## src/rtl/punc_control_mc_pkg.sv

```systemverilog
// Shared encodings for the multi-cycle PUnC controller: opcodes, FSM states and
// every datapath select value driven by the control block.
package punc_control_mc_pkg;

  typedef enum logic [3:0] {
    OP_BR   = 4'b0000, OP_ADD  = 4'b0001, OP_LD   = 4'b0010, OP_ST   = 4'b0011,
    OP_JSR  = 4'b0100, OP_AND  = 4'b0101, OP_LDR  = 4'b0110, OP_STR  = 4'b0111,
    OP_RSV0 = 4'b1000, OP_NOT  = 4'b1001, OP_LDI  = 4'b1010, OP_STI  = 4'b1011,
    OP_JMP  = 4'b1100, OP_RSV1 = 4'b1101, OP_LEA  = 4'b1110, OP_HLT  = 4'b1111
  } opcode_e;

  typedef enum logic [3:0] {
    S_INIT, S_FETCH, S_DECODE, S_EXEC, S_IND, S_MEM, S_HALT, S_ERR
  } state_e;

  localparam logic [1:0] MEM_SEL_PC   = 2'd0;
  localparam logic [1:0] MEM_SEL_OFF9 = 2'd1;
  localparam logic [1:0] MEM_SEL_OFF6 = 2'd2;
  localparam logic [1:0] MEM_SEL_IND  = 2'd3;

  localparam logic       RF_WA_DR = 1'b0;
  localparam logic       RF_WA_R7 = 1'b1;

  localparam logic [1:0] RF_WD_ALU  = 2'd0;
  localparam logic [1:0] RF_WD_MEM  = 2'd1;
  localparam logic [1:0] RF_WD_PC   = 2'd2;
  localparam logic [1:0] RF_WD_OFF9 = 2'd3;

  localparam logic       RF_R_LOW   = 1'b0;
  localparam logic       RF_R_SRC   = 1'b1;

  localparam logic [1:0] PC_LD_OFF9  = 2'd0;
  localparam logic [1:0] PC_LD_OFF11 = 2'd1;
  localparam logic [1:0] PC_LD_BASE  = 2'd2;

  localparam logic       COND_ALU = 1'b0;
  localparam logic       COND_MEM = 1'b1;

  localparam logic [1:0] ALU_ADD  = 2'd0;
  localparam logic [1:0] ALU_AND  = 2'd1;
  localparam logic [1:0] ALU_NOT  = 2'd2;
  localparam logic [1:0] ALU_PASS = 2'd3;

  function automatic logic is_store(input opcode_e op);
    return (op == OP_ST) || (op == OP_STR) || (op == OP_STI);
  endfunction

  // Address used in the final data phase; indirect ops use the captured pointer.
  function automatic logic [1:0] mem_addr_for(input opcode_e op);
    case (op)
      OP_LDR, OP_STR: return MEM_SEL_OFF6;
      OP_LDI, OP_STI: return MEM_SEL_IND;
      default:        return MEM_SEL_OFF9;
    endcase
  endfunction

endpackage

```

## src/rtl/punc_mem_wait_timer.sv

```systemverilog
// Counts consecutive not-ready cycles of one memory access and flags when the
// wait budget is spent. A TIMEOUT of 0 never flags.
module punc_mem_wait_timer #(
  parameter int TIMEOUT = 64,
  parameter int CNT_W   = 7
) (
  input  logic clk,
  input  logic rst,
  input  logic clear,
  input  logic inc,
  output logic timeout
);

  logic [CNT_W-1:0] cnt;

  // NOTE: sequential state uses non-blocking assignments so every flop samples pre-edge values.
  always_ff @(posedge clk or negedge rst) begin
    if (!rst)       cnt <= '0;
    else if (clear) cnt <= '0;
    else if (inc)   cnt <= cnt + 1'b1;
  end

  assign timeout = (TIMEOUT != 0) && (cnt == CNT_W'(TIMEOUT - 1));

endmodule

```

## src/rtl/punc_control_mc.sv

```systemverilog
// Multi-cycle LC3 control FSM for PUnC with a memory ready/request handshake,
// wait timeout and sticky halt/error states.
module punc_control_mc
  import punc_control_mc_pkg::*;
#(
  parameter int IR_W    = 16,
  parameter int TIMEOUT = 64,
  parameter int CNT_W   = 7
) (
  input  logic            clk,
  input  logic            rst,
  input  logic [IR_W-1:0] ir,
  input  logic            cc_n,
  input  logic            cc_z,
  input  logic            cc_p,
  input  logic            mem_ready,
  output logic            mem_req,
  output logic            mem_w_en,
  output logic [1:0]      mem_addr_sel,
  output logic            rf_w_en,
  output logic            rf_w_addr_sel,
  output logic [1:0]      rf_w_data_sel,
  output logic            rf_r0_addr_sel,
  output logic            rf_r1_addr_sel,
  output logic            ir_ld,
  output logic            pc_ld,
  output logic            pc_clr,
  output logic            pc_inc,
  output logic [1:0]      pc_ld_data_sel,
  output logic            ind_ld,
  output logic            cond_ld,
  output logic            cond_ld_data_sel,
  output logic [1:0]      alu_sel,
  output logic            halted,
  output logic            mem_err,
  output logic            illegal_op
);

  state_e  state;
  opcode_e opcode;
  logic [2:0] nzp;
  logic jsr_long, waiting, timeout;
  logic unused_ir;

  assign opcode    = opcode_e'(ir[IR_W-1 -: 4]);
  assign nzp       = ir[IR_W-5 -: 3];
  assign jsr_long  = ir[IR_W-5];
  assign unused_ir = ^ir[IR_W-8:0];
  assign waiting   = (state == S_FETCH) || (state == S_IND) || (state == S_MEM);

  punc_mem_wait_timer #(.TIMEOUT(TIMEOUT), .CNT_W(CNT_W)) u_timer (
    .clk     (clk),
    .rst     (rst),
    .clear   (!waiting || mem_ready),
    .inc     (waiting && !mem_ready),
    .timeout (timeout)
  );

  always_ff @(posedge clk or negedge rst) begin
    if (!rst) begin
      state <= S_INIT;
    end else begin
      case (state)
        S_INIT:   state <= S_FETCH;
        S_FETCH:  if (mem_ready) state <= S_DECODE; else if (timeout) state <= S_ERR;
        S_DECODE: state <= S_EXEC;
        S_EXEC: begin
          case (opcode)
            OP_LD, OP_LDR, OP_ST, OP_STR: state <= S_MEM;
            OP_LDI, OP_STI:               state <= S_IND;
            OP_HLT:                       state <= S_HALT;
            default:                      state <= S_FETCH;
          endcase
        end
        S_IND:    if (mem_ready) state <= S_MEM;   else if (timeout) state <= S_ERR;
        S_MEM:    if (mem_ready) state <= S_FETCH; else if (timeout) state <= S_ERR;
        S_HALT:   state <= S_HALT;
        S_ERR:    state <= S_ERR;
        default:  state <= S_INIT;
      endcase
    end
  end

  // NOTE: every output gets a default before the case so no path can infer a latch.
  always_comb begin
    mem_req = 1'b0;  mem_w_en = 1'b0;  mem_addr_sel = MEM_SEL_PC;
    rf_w_en = 1'b0;  rf_w_addr_sel = RF_WA_DR;  rf_w_data_sel = RF_WD_ALU;
    rf_r0_addr_sel = RF_R_LOW;  rf_r1_addr_sel = RF_R_LOW;
    ir_ld = 1'b0;  pc_ld = 1'b0;  pc_clr = 1'b0;  pc_inc = 1'b0;
    pc_ld_data_sel = PC_LD_OFF9;  ind_ld = 1'b0;
    cond_ld = 1'b0;  cond_ld_data_sel = COND_ALU;  alu_sel = ALU_ADD;
    halted = 1'b0;  mem_err = 1'b0;  illegal_op = 1'b0;
    case (state)
      S_INIT:   pc_clr = rst;  // reset parks in INIT but must hold every output low
      S_FETCH: begin
        mem_req = 1'b1;
        ir_ld   = mem_ready;
      end
      S_DECODE: pc_inc = 1'b1;
      S_EXEC: begin
        case (opcode)
          OP_ADD, OP_AND, OP_NOT: begin
            rf_w_en = 1'b1;
            cond_ld = 1'b1;
            alu_sel = (opcode == OP_ADD) ? ALU_ADD : (opcode == OP_AND) ? ALU_AND : ALU_NOT;
          end
          OP_BR:  pc_ld = |(nzp & {cc_n, cc_z, cc_p});
          OP_JMP: begin
            pc_ld          = 1'b1;
            pc_ld_data_sel = PC_LD_BASE;
          end
          OP_JSR: begin
            // The RF write captures the current PC before the same edge reloads it.
            rf_w_en        = 1'b1;
            rf_w_addr_sel  = RF_WA_R7;
            rf_w_data_sel  = RF_WD_PC;
            pc_ld          = 1'b1;
            pc_ld_data_sel = jsr_long ? PC_LD_OFF11 : PC_LD_BASE;
          end
          OP_LEA: begin
            rf_w_en       = 1'b1;
            rf_w_data_sel = RF_WD_OFF9;
          end
          OP_RSV0, OP_RSV1: illegal_op = 1'b1;
          default: ;
        endcase
      end
      S_IND: begin
        mem_req      = 1'b1;
        mem_addr_sel = MEM_SEL_OFF9;
        ind_ld       = mem_ready;
      end
      S_MEM: begin
        mem_req      = 1'b1;
        mem_addr_sel = mem_addr_for(opcode);
        if (is_store(opcode)) begin
          rf_r1_addr_sel = RF_R_SRC;
          mem_w_en       = mem_ready;
        end else begin
          rf_w_en          = mem_ready;
          rf_w_data_sel    = RF_WD_MEM;
          cond_ld          = mem_ready;
          cond_ld_data_sel = COND_MEM;
        end
      end
      S_HALT:  halted  = 1'b1;
      S_ERR:   mem_err = 1'b1;
      default: ;
    endcase
  end

endmodule

```

## config.mk

```make
export PLATFORM = ihp-sg13g2
export DESIGN_NAME = punc_control_mc
export DESIGN_NICKNAME = d
export VERILOG_FILES = /design/src/rtl/punc_control_mc_pkg.sv /design/src/rtl/punc_mem_wait_timer.sv /design/src/rtl/punc_control_mc.sv
export SDC_FILE = /design/constraint.sdc
export NUM_CORES = 1
export LEC_CHECK = 0
export BUFFER_PORTS_ARGS = -buffer_cell sg13g2_buf_4
export CORE_AREA = 24 24 87 90
export DETAILED_ROUTE_END_ITERATION = 10
export DIE_AREA = 0 0 111 114
export PLACE_DENSITY = 0.73
export SETUP_SLACK_MARGIN = 0.5
export SLEW_MARGIN = 20
export SYNTH_ARGS = -nofsm -noshare
export SYNTH_HDL_FRONTEND = slang
export SYNTH_SLANG_ARGS = --single-unit
```

## constraint.sdc

```tcl
create_clock -name clk -period 1.1 [get_ports clk]
set_clock_uncertainty 0.15 [all_clocks]
set_input_delay 0.11 -clock clk [delete_from_list [all_inputs] [get_ports clk]]
set_output_delay 0.11 -clock clk [all_outputs]
set_load 0.03 [all_outputs]
```

Word level (Yosys, flattened, before mapping)
Cells that the tools add are included.
{"block": "totals", "ff_bits": 11, "latchBits": 0, "ramBits": 0, "romBits": 0, "inputBits": 22, "output_inout_bits": 24, "word_cells": 91, "memories": 0}
{"block": "classes", "add_sub_neg": 1, "multipliers": 0, "n_div": 0, "order_cmp": 0, "n_eq_ne": 23, "shift": 0, "muxes": 44, "bitwise": 1, "n_reduce_logical": 20}
{"cell": "equality test 4 x 3 -> 1 bit, second input constant", "count": 8}
{"cell": "equality test 4 bit, second input constant", "count": 8}
{"cell": "one-hot mux 4 bit (8 select lines)", "count": 1}
{"cell": "2-to-1 mux 1 bit", "count": 22}
{"cell": "one-hot mux 2 bit (2 select lines)", "count": 5}
{"cell": "equality test 4 x 2 -> 1 bit, second input constant", "count": 4}
{"cell": "2-to-1 mux 4 bit", "count": 4}
{"cell": "2-to-1 mux 7 bit", "count": 2}
{"cell": "2-to-1 mux 2 bit", "count": 6}
{"cell": "one-hot mux 3 bit (3 select lines)", "count": 1}
{"cell": "OR reduction 3 bit", "count": 3}
{"cell": "equality test 4 x 1 -> 1 bit, second input constant", "count": 2}
{"cell": "zero test 4 bit", "count": 2}
{"cell": "OR reduction 2 bit", "count": 4}
{"cell": "adder 7 x 1 -> 7 bit, second input constant", "count": 1}
{"cell": "equality test 7 x 6 -> 1 bit, second input constant", "count": 1}
{"cell": "one-hot mux 1 bit (2 select lines)", "count": 3}
{"cell": "logical OR 1 bit", "count": 5}
{"cell": "OR reduction 5 bit", "count": 1}
{"cell": "OR reduction 4 bit", "count": 1}
{"cell": "bitwise AND 3 bit", "count": 1}
{"cell": "zero test 1 bit", "count": 2}
{"cell": "nonzero test 2 bit", "count": 1}
{"cell": "logical AND 1 bit", "count": 1}

Longest topological paths before layout
Gate-level depths: netlist of run 1.
{"block": "depth", "word_depth": 6, "mapped_depth": 6, "depth_no_buf": 4}

By module
A second synthesis of run 1 with hierarchy kept.
{"block": "unflattened", "cells_unflattened": 130, "hier_area_um2": 1681.9}
{"module": "punc_control_mc", "instances": 1, "cells_per_inst": 96, "area_each_um2": 1072.2, "seq_area_each_um2": 147.0}
{"module": "punc_mem_wait_timer", "instances": 1, "cells_per_inst": 34, "area_each_um2": 609.6, "seq_area_each_um2": 342.9}

Worst setup path before layout of run 1
No wires, ideal clock.
{"block": "synth_path", "path_kind": "register -> output", "startpoint": "reg state[2]", "endpoint": "out pc_ld_data_sel[0]", "t_arrival_ns": 0.979, "required_time_ns": 0.840, "slack_ns": -0.139, "path_stages_with_launch": 7, "n_path_buf": 2, "cell_sequence": "dfrbpq_1 > buf_8 > nand3b_1 > buf_4 > nor4_2 > nor2b_2 > and2_1"}
{"block": "synth_via", "elab_chain_cells": 2}
{"element": "start: declaration", "line_no": "punc_control_mc.sv:39", "text": "state_e state;"}
{"element": "start signal: assignment", "line_no": "punc_control_mc.sv:61", "text": "state <= S_INIT;"}
{"element": "start signal: assignment", "line_no": "punc_control_mc.sv:64", "text": "S_INIT: state <= S_FETCH;"}
{"element": "start signal: assignment", "line_no": "punc_control_mc.sv:65", "text": "S_FETCH: if (mem_ready) state <= S_DECODE; else if (timeout) state <= S_ERR;"}
{"element": "equality test 4 x 2 -> 1 bit", "line_no": "punc_control_mc.sv:93", "text": "case (state)"}
{"element": "2-to-1 mux 2 bit", "line_no": "punc_control_mc.sv:93"}
{"element": "end: declaration", "line_no": "punc_control_mc.sv:29", "text": "output logic [1:0] pc_ld_data_sel,"}
Every way passes these cells.

Final worst setup path of run 1
{"block": "layout_path", "startpoint": "reg state[0]", "endpoint": "out pc_ld_data_sel[0]"}
The elaborated chain is that of the path after synthesis.

==> results of run 1 <==
==> kinds of logic (layout without fill, tap and decap cells) <==
kind of cell	Yosys count	after routing	synth area share [%]
other	1	1	0.473
AOI/OAI and AO/OA	11	11	6.98
and+or+nand+nor	75	75	43.9
xor gates and xnor gates	7	7	6.63
DFF	10	10	32.0
buffers and inverters	15	86	10.1
==> power by group <==
part	switching (mW)	internal (mW)
clock	0.0834	0.0645
combinational	0.644	0.667
sequential	0.0272	0.592
total	0.754	1.32
==> area by class of cell <==
type	instances	area [um^2]
Fill cell	180	1140
Timing Repair Buffer	74	1050
Multi-Input combinational cell	93	1020
Sequential cell	10	499
Inverter	8	49.0
Clock buffer	4	34.5
Tie cell	1	7.26
==> state kept, by name, indices dropped and copies added, names as in the netlist <==
register,count
u_timer.cnt,7
state,3
==> routing by layer <==
metal	share of wire (%)	routed length [um]	vias to the layer above
Metal4	3.6	165	0
Metal1	-	-	542
Metal2	58	2660	460
Metal3	38	1750	24
Metal5	0	0	-
==> Yosys cell counts, types with 3 or more instances <==
cell / n
xor2_1: 3
and2_1: 7
inv_1: 8
nor2_1: 21
nand2b_1: 6
xnor2_1: 4
o21ai_1: 5
buf_8: 3
a21oi_1: 4
nand2_1: 10
nor2b_1: 5
nor3_1: 7
dfrbpq_1: 10
nand3_1: 6
nand4_1: 3
==> per-stage QoR <==
step                util (%)  setup TNS [ps]  hold WS, ps
CTS                     64.8           -2090        -16.3
global route            69.9           -4260        -37.3
detailed placement      56.2           -16.6          123
floorplan                  -            -212         57.0
finish                  69.9           -2600        -15.5
global placement        56.2           -4.49          116
==> what timing repair did <==
action,CTS,global route
resized for setup,31,21
setup endpoints to repair,33,33
pin swaps,12,9
endpoints found under the hold margin,4,4
setup buffers,16,5
==> path summary, 6_finish.rpt <==
path,start,end,slack (ps)
worst max register to register,state[0],state[0],-110
max in group asynchronous,rst,state[2],590
worst min register to register,u_timer.cnt[5],u_timer.cnt[5],200
min in group clk,ir[12],state[2],60
worst min-delay path,rst,u_timer.cnt[3],-20
worst max-delay path,state[0],pc_ld_data_sel[0],-200
==> flow_metrics.tcl, run 1 <==
set metrics [dict create \
    holdWs_ps -15.5 \
    overflow 0 \
    synth_top_area_share_pct 32.0 \
    drc_errors 0 \
    dp_worst_setup_slack_ps -15.3 \
    grt_pass1_wl_mm 6.77 \
    drive_gt1_share_pct 51.1 \
    setup_viol 20 \
    irDropWorstVdd_mv 5.91 \
    wire_per_inst_um 24.1 \
    rsz0062_at_grt "true" \
    numPortBuffers 35 \
    p_total_mw 2.08 \
    status "finished with violations" \
    h-tree-depth 1 \
    synthCells 119 \
    final_common_cell "buf_1" \
    slowest_delay_ps 210 \
    leakage_nw 102 \
    clkTransAtPathRegs_ps 60 \
    start_kind "flip-flop" \
    cap_violations 0 \
    fin_ws_ps -205 \
    n_antenna_cell 0 \
    postRouteAntennaNets 0 \
    crit_arrival_ps 1040 \
    hold_viol 4 \
    failed_checks "negative hold slack, negative setup slack" \
    worst_path_max_delay_cell "dfrbpq_2" \
    fin_crit_sh_pct 119 \
    critical_path_peak_fanout 3 \
    grt_pass1_vias 1050 \
    yosysTopAreaCell "dfrbpq_1" \
    top_usage_layer "Metal2" \
    postLayoutCellArea_um2 2660 \
    endpoint_kind "output port" \
    vias 1026 \
    clk_root_buffer_cell "buf_2" \
    synth_ff_type "dfrbpq_1" \
    ys_ff_latch 10 \
    cts_tree "built" \
    place_inst 165 \
    clock_latency_ps 170 \
    critical_path_class "reg2out" \
    power.density_nw_per_um2 781 \
    cts.sinks 10 \
    start_util_pct 40.3 \
    grt_max_degree 9 \
    drv_fanout 0 \
    mappedNetlistArea_um2 1530 \
    worst_pin_slew_ps 184 \
    cp_cell_sequence "nand3b_1 > nor4_2 > nor2b_2 > and2_2 > buf_8" \
    hpwl_mm 3.37 \
    fin_crit_ps 1300 \
    postSynthAreaPerCell_um2 12.9 \
    dieArea_um2 12700 \
    place.gp.congestion 0.500 \
    required_ps 840 \
    synthesis.nets 141 \
    first_pass_iters 4 \
    finalWirelength_mm 4.57 \
    fp.dieW_um 111 \
    yosys.cell_types.count 29 \
    stdcell_count 190 \
    ff2ff_path_depth 10 \
    fmax_mhz 766 \
    synth.top_cells.by_area "dfrbpq_1, nor2_1, nand2_1" \
    area_growth_pct 73.4 \
    drt_iter0_markers 97 \
    fp-row-count 16 \
    grt_usage_pct 4.92 \
    post_dp_cell_area_um2 2140 \
    seq_area_frac_synth_pct 32.0 \
    gr-usage-metal4_pct 0.424 \
    nNetsFinal 213 \
    path_depth 5 \
    metal2_usage_pct 13.6 \
    metal3_usage_pct 6.68 \
    cts_inserted_buffers 3 \
    path_delay_family "simple AND/OR/NAND/NOR gates" \
    slew_headroom_pct 92.6 \
    io_pins 46 \
    critPathBufInv 1 \
    coreArea_um2 3800 \
    synth_warnings 1 \
    taps 0 \
    routed_via_density 5.40 \
    clk_path_buf_depth 2 \
    die_y_um 114 \
    min_path_type "in2async" \
    drv_slew 0 \
    layout_common_cells "buf_1, buf_4, buf_8, nor2_2" \
    antenna_found_initial 0 \
]
(Power assumes the default switching activity.)
==> run 2, diff against run 1 <==
--- a/config.mk
+++ b/config.mk
@@ -9,9 +9,10 @@
 export CORE_AREA = 24 24 87 90
 export DETAILED_ROUTE_END_ITERATION = 10
 export DIE_AREA = 0 0 111 114
-export PLACE_DENSITY = 0.73
+export PLACE_DENSITY = 0.77
 export SETUP_SLACK_MARGIN = 0.5
 export SLEW_MARGIN = 20
 export SYNTH_ARGS = -nofsm -noshare
 export SYNTH_HDL_FRONTEND = slang
+export SYNTH_HIERARCHICAL = 1
 export SYNTH_SLANG_ARGS = --single-unit
==> flow_metrics.tcl, run 2 <==
set metrics [dict create \
    sw_frac_of_total_pct 18.1 \
    slowest_delay_ps 200 \
    holdWs_ps -16.4 \
    reg_top3 "u_timer/cnt x7, state x3" \
    r2r_start "state[1]" \
    area_growth_pct 71.3 \
    start_util_pct 44.2 \
    wire_per_inst_um 24.9 \
    metal2_usage_pct 13.0 \
    fp.dieW_um 111 \
    numPortBuffers 35 \
    worst_path_max_delay_cell "dfrbpq_2" \
    seqPwrFrac_pct 67.4 \
    ff2ff_path_depth 9 \
    vias 1211 \
    drt_iter0_markers 104 \
    clk_path_buf_depth 2 \
    synth_top_area_share_pct 29.1 \
    grt_usage_pct 5.29 \
    crit_arrival_ps 1050 \
    p_total_uw 701 \
    hold_viol 3 \
    dp_worst_setup_slack_ps -36.1 \
    critical_path_class "reg2out" \
    cts_tree "built" \
    first_pass_iters 4 \
    failed_checks "negative hold slack, negative setup slack" \
    irDropWorstVdd_mv 1.62 \
    nNetsFinal 230 \
    dieArea_um2 12700 \
    h-tree-depth 1 \
    fp-row-count 16 \
    metal3_usage_pct 8.44 \
    gr-usage-metal4_pct 0.347 \
    power.internal_uw 574 \
    postSynthAreaPerCell_um2 12.9 \
    comb_power_share_pct 11.9 \
    place.gp.congestion 0.529 \
    cts.sinks 10 \
    routed_via_density 5.85 \
    finalWirelength_mm 5.16 \
    status "finished with violations" \
    setup_viol 28 \
    clock_latency_ps 160 \
    synth.top_cells.by_area "dfrbpq_1, nor2_1, nor3_1" \
    io_pins 46 \
    worst_pin_slew_ps 196 \
    path_depth 7 \
    slew_headroom_pct 92.2 \
    drive_gt1_share_pct 47.3 \
    startpoint "state[2]" \
    path_delay_family "simple AND/OR/NAND/NOR gates" \
    n_antenna_cell 0 \
    ys_ff_latch 10 \
    yosys.cell_types.count 32 \
    required_ps 840 \
    final_common_cell "buf_1" \
    overflow 0 \
    largest_register "u_timer/cnt" \
    ys_top_cells_by_count "nor2_1, inv_1, nor3_1" \
    endpoint_kind "output port" \
    reg2reg_slack_ps -120 \
    grt_max_degree 9 \
    pwr-share-clk_pct 20.6 \
    antenna_found_initial 0 \
    switchingPower_uw 127 \
    mappedNetlistArea_um2 1680 \
    critical_path_peak_fanout 8 \
    drc_errors 0 \
    coreArea_um2 3800 \
    synth_ff_type "dfrbpq_1" \
    taps 0 \
    critPathBufInv 3 \
    power.density_nw_per_um2 243 \
    start_kind "flip-flop" \
    layout_common_cells "buf_1, buf_8, buf_4, buf_2" \
    tns_ps -2710 \
    cts_inserted_buffers 3 \
    hpwl_mm 3.73 \
    critPathMostFrequentCell "buf_8" \
    synth.most_common_cell "nor2_1" \
    r2r-end "u_timer/cnt[6]" \
    postRouteAntennaNets 0 \
    fmax_mhz 764 \
    clk_root_buffer_cell "buf_2" \
    synthCells 130 \
    post_dp_cell_area_um2 2340 \
    seq_area_frac_synth_pct 29.1 \
    synth_warnings 4 \
    drv_slew 0 \
    endpoint "illegal_op" \
    leakage_nw 90.0 \
    fin_ws_ps -209 \
    clkTransAtPathRegs_ps 60 \
    synthesis.nets 152 \
    min_path_type "in2async" \
    grt_pass1_vias 1151 \
    cap_violations 0 \
    top_usage_layer "Metal2" \
    drv_fanout 0 \
    yosysTopAreaCell "dfrbpq_1" \
    fin_crit_sh_pct 119 \
    die_y_um 114 \
    grt_pass1_wl_mm 7.45 \
    cp_cell_sequence "nand3b_1 > buf_8 > nor2_2 > buf_1 > nand2_2 > nor3_2 > buf_8" \
    largest_reg_flops 7 \
    fin_crit_ps 1310 \
    postLayoutCellArea_um2 2880 \
    rsz0062_at_grt "true" \
]
[run 2: worst min path at each step]
stage	slack [ps]	cells past startpoint	endpoint	from
final	-20	1	state[0]	rst
after global routing	-30	1	state[0]	rst
after CTS	-20	1	state[0]	rst
after detailed placement	150	1	state[1]	rst
after global placement	150	1	state[1]	rst
after floorplan	60	0	state[0]	rst
[run 2: power by group through the flow]
stage / combinational [mW] / clock [mW] / sequential [mW]
finish: 0.0835 / 0.145 / 0.473
floorplan: 0.0469 / 0 / 0.481
global route: 0.0902 / 0.160 / 0.471
CTS: 0.0814 / 0.147 / 0.472
detailed placement: 0.0802 / 0 / 0.480
global placement: 0.0775 / 0 / 0.480
[run 2: layout make-up]
type	count	area, um^2
repair buffers	83	1140
multi-input cells	98	1120
fillers	162	922
flip-flops and latches	10	495
inverters	11	83.5
clock buffers	4	34.5
tie cells	1	7.26
[run 2: repair_timing]
action,4_1_cts,5_1_grt
hold endpoints to repair,3,3
gates resized for setup,41,18
setup buffers,7,13
pin swaps,15,17
endpoints found under the setup margin,33,33
[run 2: per-stage QoR]
step | instances | utilization (%)
global placement | 183 | 61.5
floorplan | 130 | -
finish | 207 | 75.8
detailed placement | 183 | 61.5
global route | 207 | 75.8
CTS | 194 | 70.0
[run 2: worst register-to-register path, stage delays in order, from the launching register on]
cell	delay [ps]
dfrbpq_2	200
buf_1	80
buf_8	80
nor2_2	70
nand2_2	60
inv_2	40
nand4_1	90
buf_4	120
or3_1	130
a21oi_1	80
[run 2: cells by family (layout without fill, tap and decap cells)]
kind of cell	Yosys count	count (layout)	share of synthesized area [%]
XOR/XNOR	6	6	5.18
flip-flops	10	10	29.1
buffers and inverters	21	98	13.6
other	1	1	0.432
AND/OR/NAND/NOR	71	71	39.8
AO/OA/AOI/OAI	21	21	11.9
[run 2: routing by layer]
layer	part of all wire (%)	wire, um
Metal4	2.9	151
Metal2	53	2710
Metal5	0.058	3
Metal3	44	2290
==> run 3, diff against run 2 <==
--- a/config.mk
+++ b/config.mk
@@ -6,9 +6,10 @@
 export NUM_CORES = 1
 export LEC_CHECK = 0
 export BUFFER_PORTS_ARGS = -buffer_cell sg13g2_buf_4
-export CORE_AREA = 24 24 87 90
+export CORE_AREA = 20 20 83 86
 export DETAILED_ROUTE_END_ITERATION = 10
-export DIE_AREA = 0 0 111 114
+export DIE_AREA = 0 0 103 106
+export GPL_ROUTABILITY_DRIVEN = 0
 export PLACE_DENSITY = 0.77
 export SETUP_SLACK_MARGIN = 0.5
 export SLEW_MARGIN = 20
@@ -16,3 +17,4 @@
 export SYNTH_HDL_FRONTEND = slang
 export SYNTH_HIERARCHICAL = 1
 export SYNTH_SLANG_ARGS = --single-unit
+export TNS_END_PERCENT = 5
==> flow_metrics.tcl, run 3 (synthesis results as in run 2) <==
set metrics [dict create \
    worst_path_max_delay_cell "dfrbpq_2" \
    p_total_uw 685 \
    slew_headroom_pct 93.8 \
    dieArea_um2 10900 \
    largest_register "u_timer/cnt" \
    reg_top3 "u_timer/cnt x7, state x3" \
    ff2ff_path_depth 7 \
    leakage_nw 99.4 \
    regArea_um2 495 \
    post_dp_cell_area_um2 2300 \
    numPortBuffers 35 \
    hpwl_mm 3.52 \
    required_ps 840 \
    fillers 194 \
    rsz0062_at_grt "true" \
    grt_pass1_wl_mm 7.13 \
    taps 0 \
    endpoint_kind "output port" \
    drv_fanout 0 \
    routed_via_density 5.72 \
    start_util_pct 44.6 \
    sw_frac_of_total_pct 17.7 \
    place_inst 187 \
    slowest_delay_ps 210 \
    fin_crit_sh_pct 114 \
    clk_path_buf_depth 2 \
    fp.dieW_um 103 \
    r2r_start "u_timer/cnt[4]" \
    cts_hold_repair.buffers 0 \
    clkTransAtPathRegs_ps 60 \
    cts_tree "built" \
    coreArea_um2 3770 \
    clock_latency_ps 160 \
    drc_errors 0 \
    comb_power_share_pct 11.7 \
    grt_max_degree 9 \
    largest_reg_flops 7 \
    multi_input_area_um2 1050 \
    top_usage_layer "Metal2" \
    area_growth_pct 50.6 \
    critical_path_class "reg2out" \
    holdWs_ps 2.58 \
    stdcell_count 193 \
    fin_ws_ps -151 \
    status "finished with violations" \
    hold_viol 0 \
    worst_pin_slew_ps 155 \
    critPathMostFrequentCell "buf_4" \
    r2r-end "state[1]" \
    io_pins 46 \
    antenna_found_initial 0 \
    drv_slew 0 \
    power.density_nw_per_um2 270 \
    cap_violations 0 \
    reg2reg_slack_ps -70 \
    fin_crit_ps 1250 \
    finalWirelength_mm 4.54 \
    fin_util_pct 67.1 \
    setup_viol 24 \
    postLayoutCellArea_um2 2530 \
    fmax_mhz 800 \
    dp_worst_setup_slack_ps -82.2 \
    cts_inserted_buffers 3 \
    postRouteAntennaNets 0 \
    start_kind "flip-flop" \
    first_pass_iters 4 \
    pwr-share-clk_pct 19.3 \
    cts.sinks 10 \
    clk_root_buffer_cell "buf_2" \
    tns_ps -1680 \
    failed_checks "negative setup slack" \
    seqPwrFrac_pct 69.1 \
    startpoint "state[2]" \
    n_antenna_cell 0 \
    overflow 0 \
    die_y_um 106 \
    critical_path_peak_fanout 7 \
    fp-row-count 16 \
    metal2_usage_pct 17.2 \
    final_common_cell "buf_4" \
    drive_gt1_share_pct 40.4 \
    nNetsFinal 217 \
    h-tree-depth 1 \
    cp_cell_sequence "buf_2 > nand2_1 > buf_4 > nor2_2 > and2_2 > and2_1 > buf_4" \
    drt_iter0_markers 73 \
    vias 1104 \
    gr-usage-metal4_pct 0 \
    grt_usage_pct 5.87 \
    switchingPower_uw 121 \
    irDropWorstVdd_mv 1.94 \
    metal3_usage_pct 7.74 \
    power.internal_uw 563 \
    crit_arrival_ps 990 \
    grt_pass1_vias 1120 \
    layout_common_cells "buf_4, buf_1, nor2_1, buf_2, o21ai_1" \
    wire_per_inst_um 23.5 \
    min_path_type "in2async" \
]
run 3: changes by cell type in the layout (fill, tap and decap cells not counted), moves of 3 or more:
| cell | delta |
|---|---|
| buf_8 | -14 |
| buf_1 | -9 |
| buf_4 | +9 |
| nor2_1 | +4 |
| nor2_2 | -4 |
| nor4_1 | +3 |
| nor4_2 | -3 |
run 3: cell type report:
class,instances,area share (%)
Timing Repair Buffer,70,35.0
Inverter,11,2.79
Clock buffer,3,1.07
Multi-Input combinational cell,98,41.3
Tie cell,1,0.287
Sequential cell,10,19.6
run 3: how the worst max path moves through the flow:
| stage | cells past startpoint | to | slack, ps |
|---|---|---|---|
| after floorplan | 9 | u_timer/cnt[6] | -200 |
| after CTS | 7 | rf_w_en | -140 |
| after global routing | 6 | rf_w_data_sel[0] | -260 |
| final | 7 | mem_w_en | -150 |
| after detailed placement | 7 | state[1] | -80 |
| after global placement | 7 | state[1] | -40 |
run 3: routing by layer:
metal / up-vias / part of all wire, % / routed length (um)
Metal5: - / 0 / 0
Metal4: 0 / 4.1 / 187
Metal3: 39 / 35 / 1600
Metal2: 491 / 61 / 2750
Metal1: 574 / - / -
run 3: power groups by stage:
stage	Combinational, mW	Sequential (mW)	Clock, mW
2_1_floorplan	0.0432	0.480	0
3_3_place_gp	0.0731	0.480	0
3_5_place_dp	0.0762	0.480	0
4_1_cts	0.0780	0.473	0.133
5_1_grt	0.0876	0.472	0.148
6_report	0.0799	0.473	0.132
run 3: worst max-delay path: cells and delay by family, from the launching register on:
kind	cells	cell delay [ps]
buf+inv	3	290
flops	1	210
simple gates	4	330
run 3: repair_timing:
| action | CTS | global route |
|---|---|---|
| pin swaps | 13 | 3 |
| setup endpoints to repair | 33 | 33 |
| resized for setup | 27 | 7 |
| setup buffers | 3 | 0 |
| hold endpoints to repair | 0 | 5 |
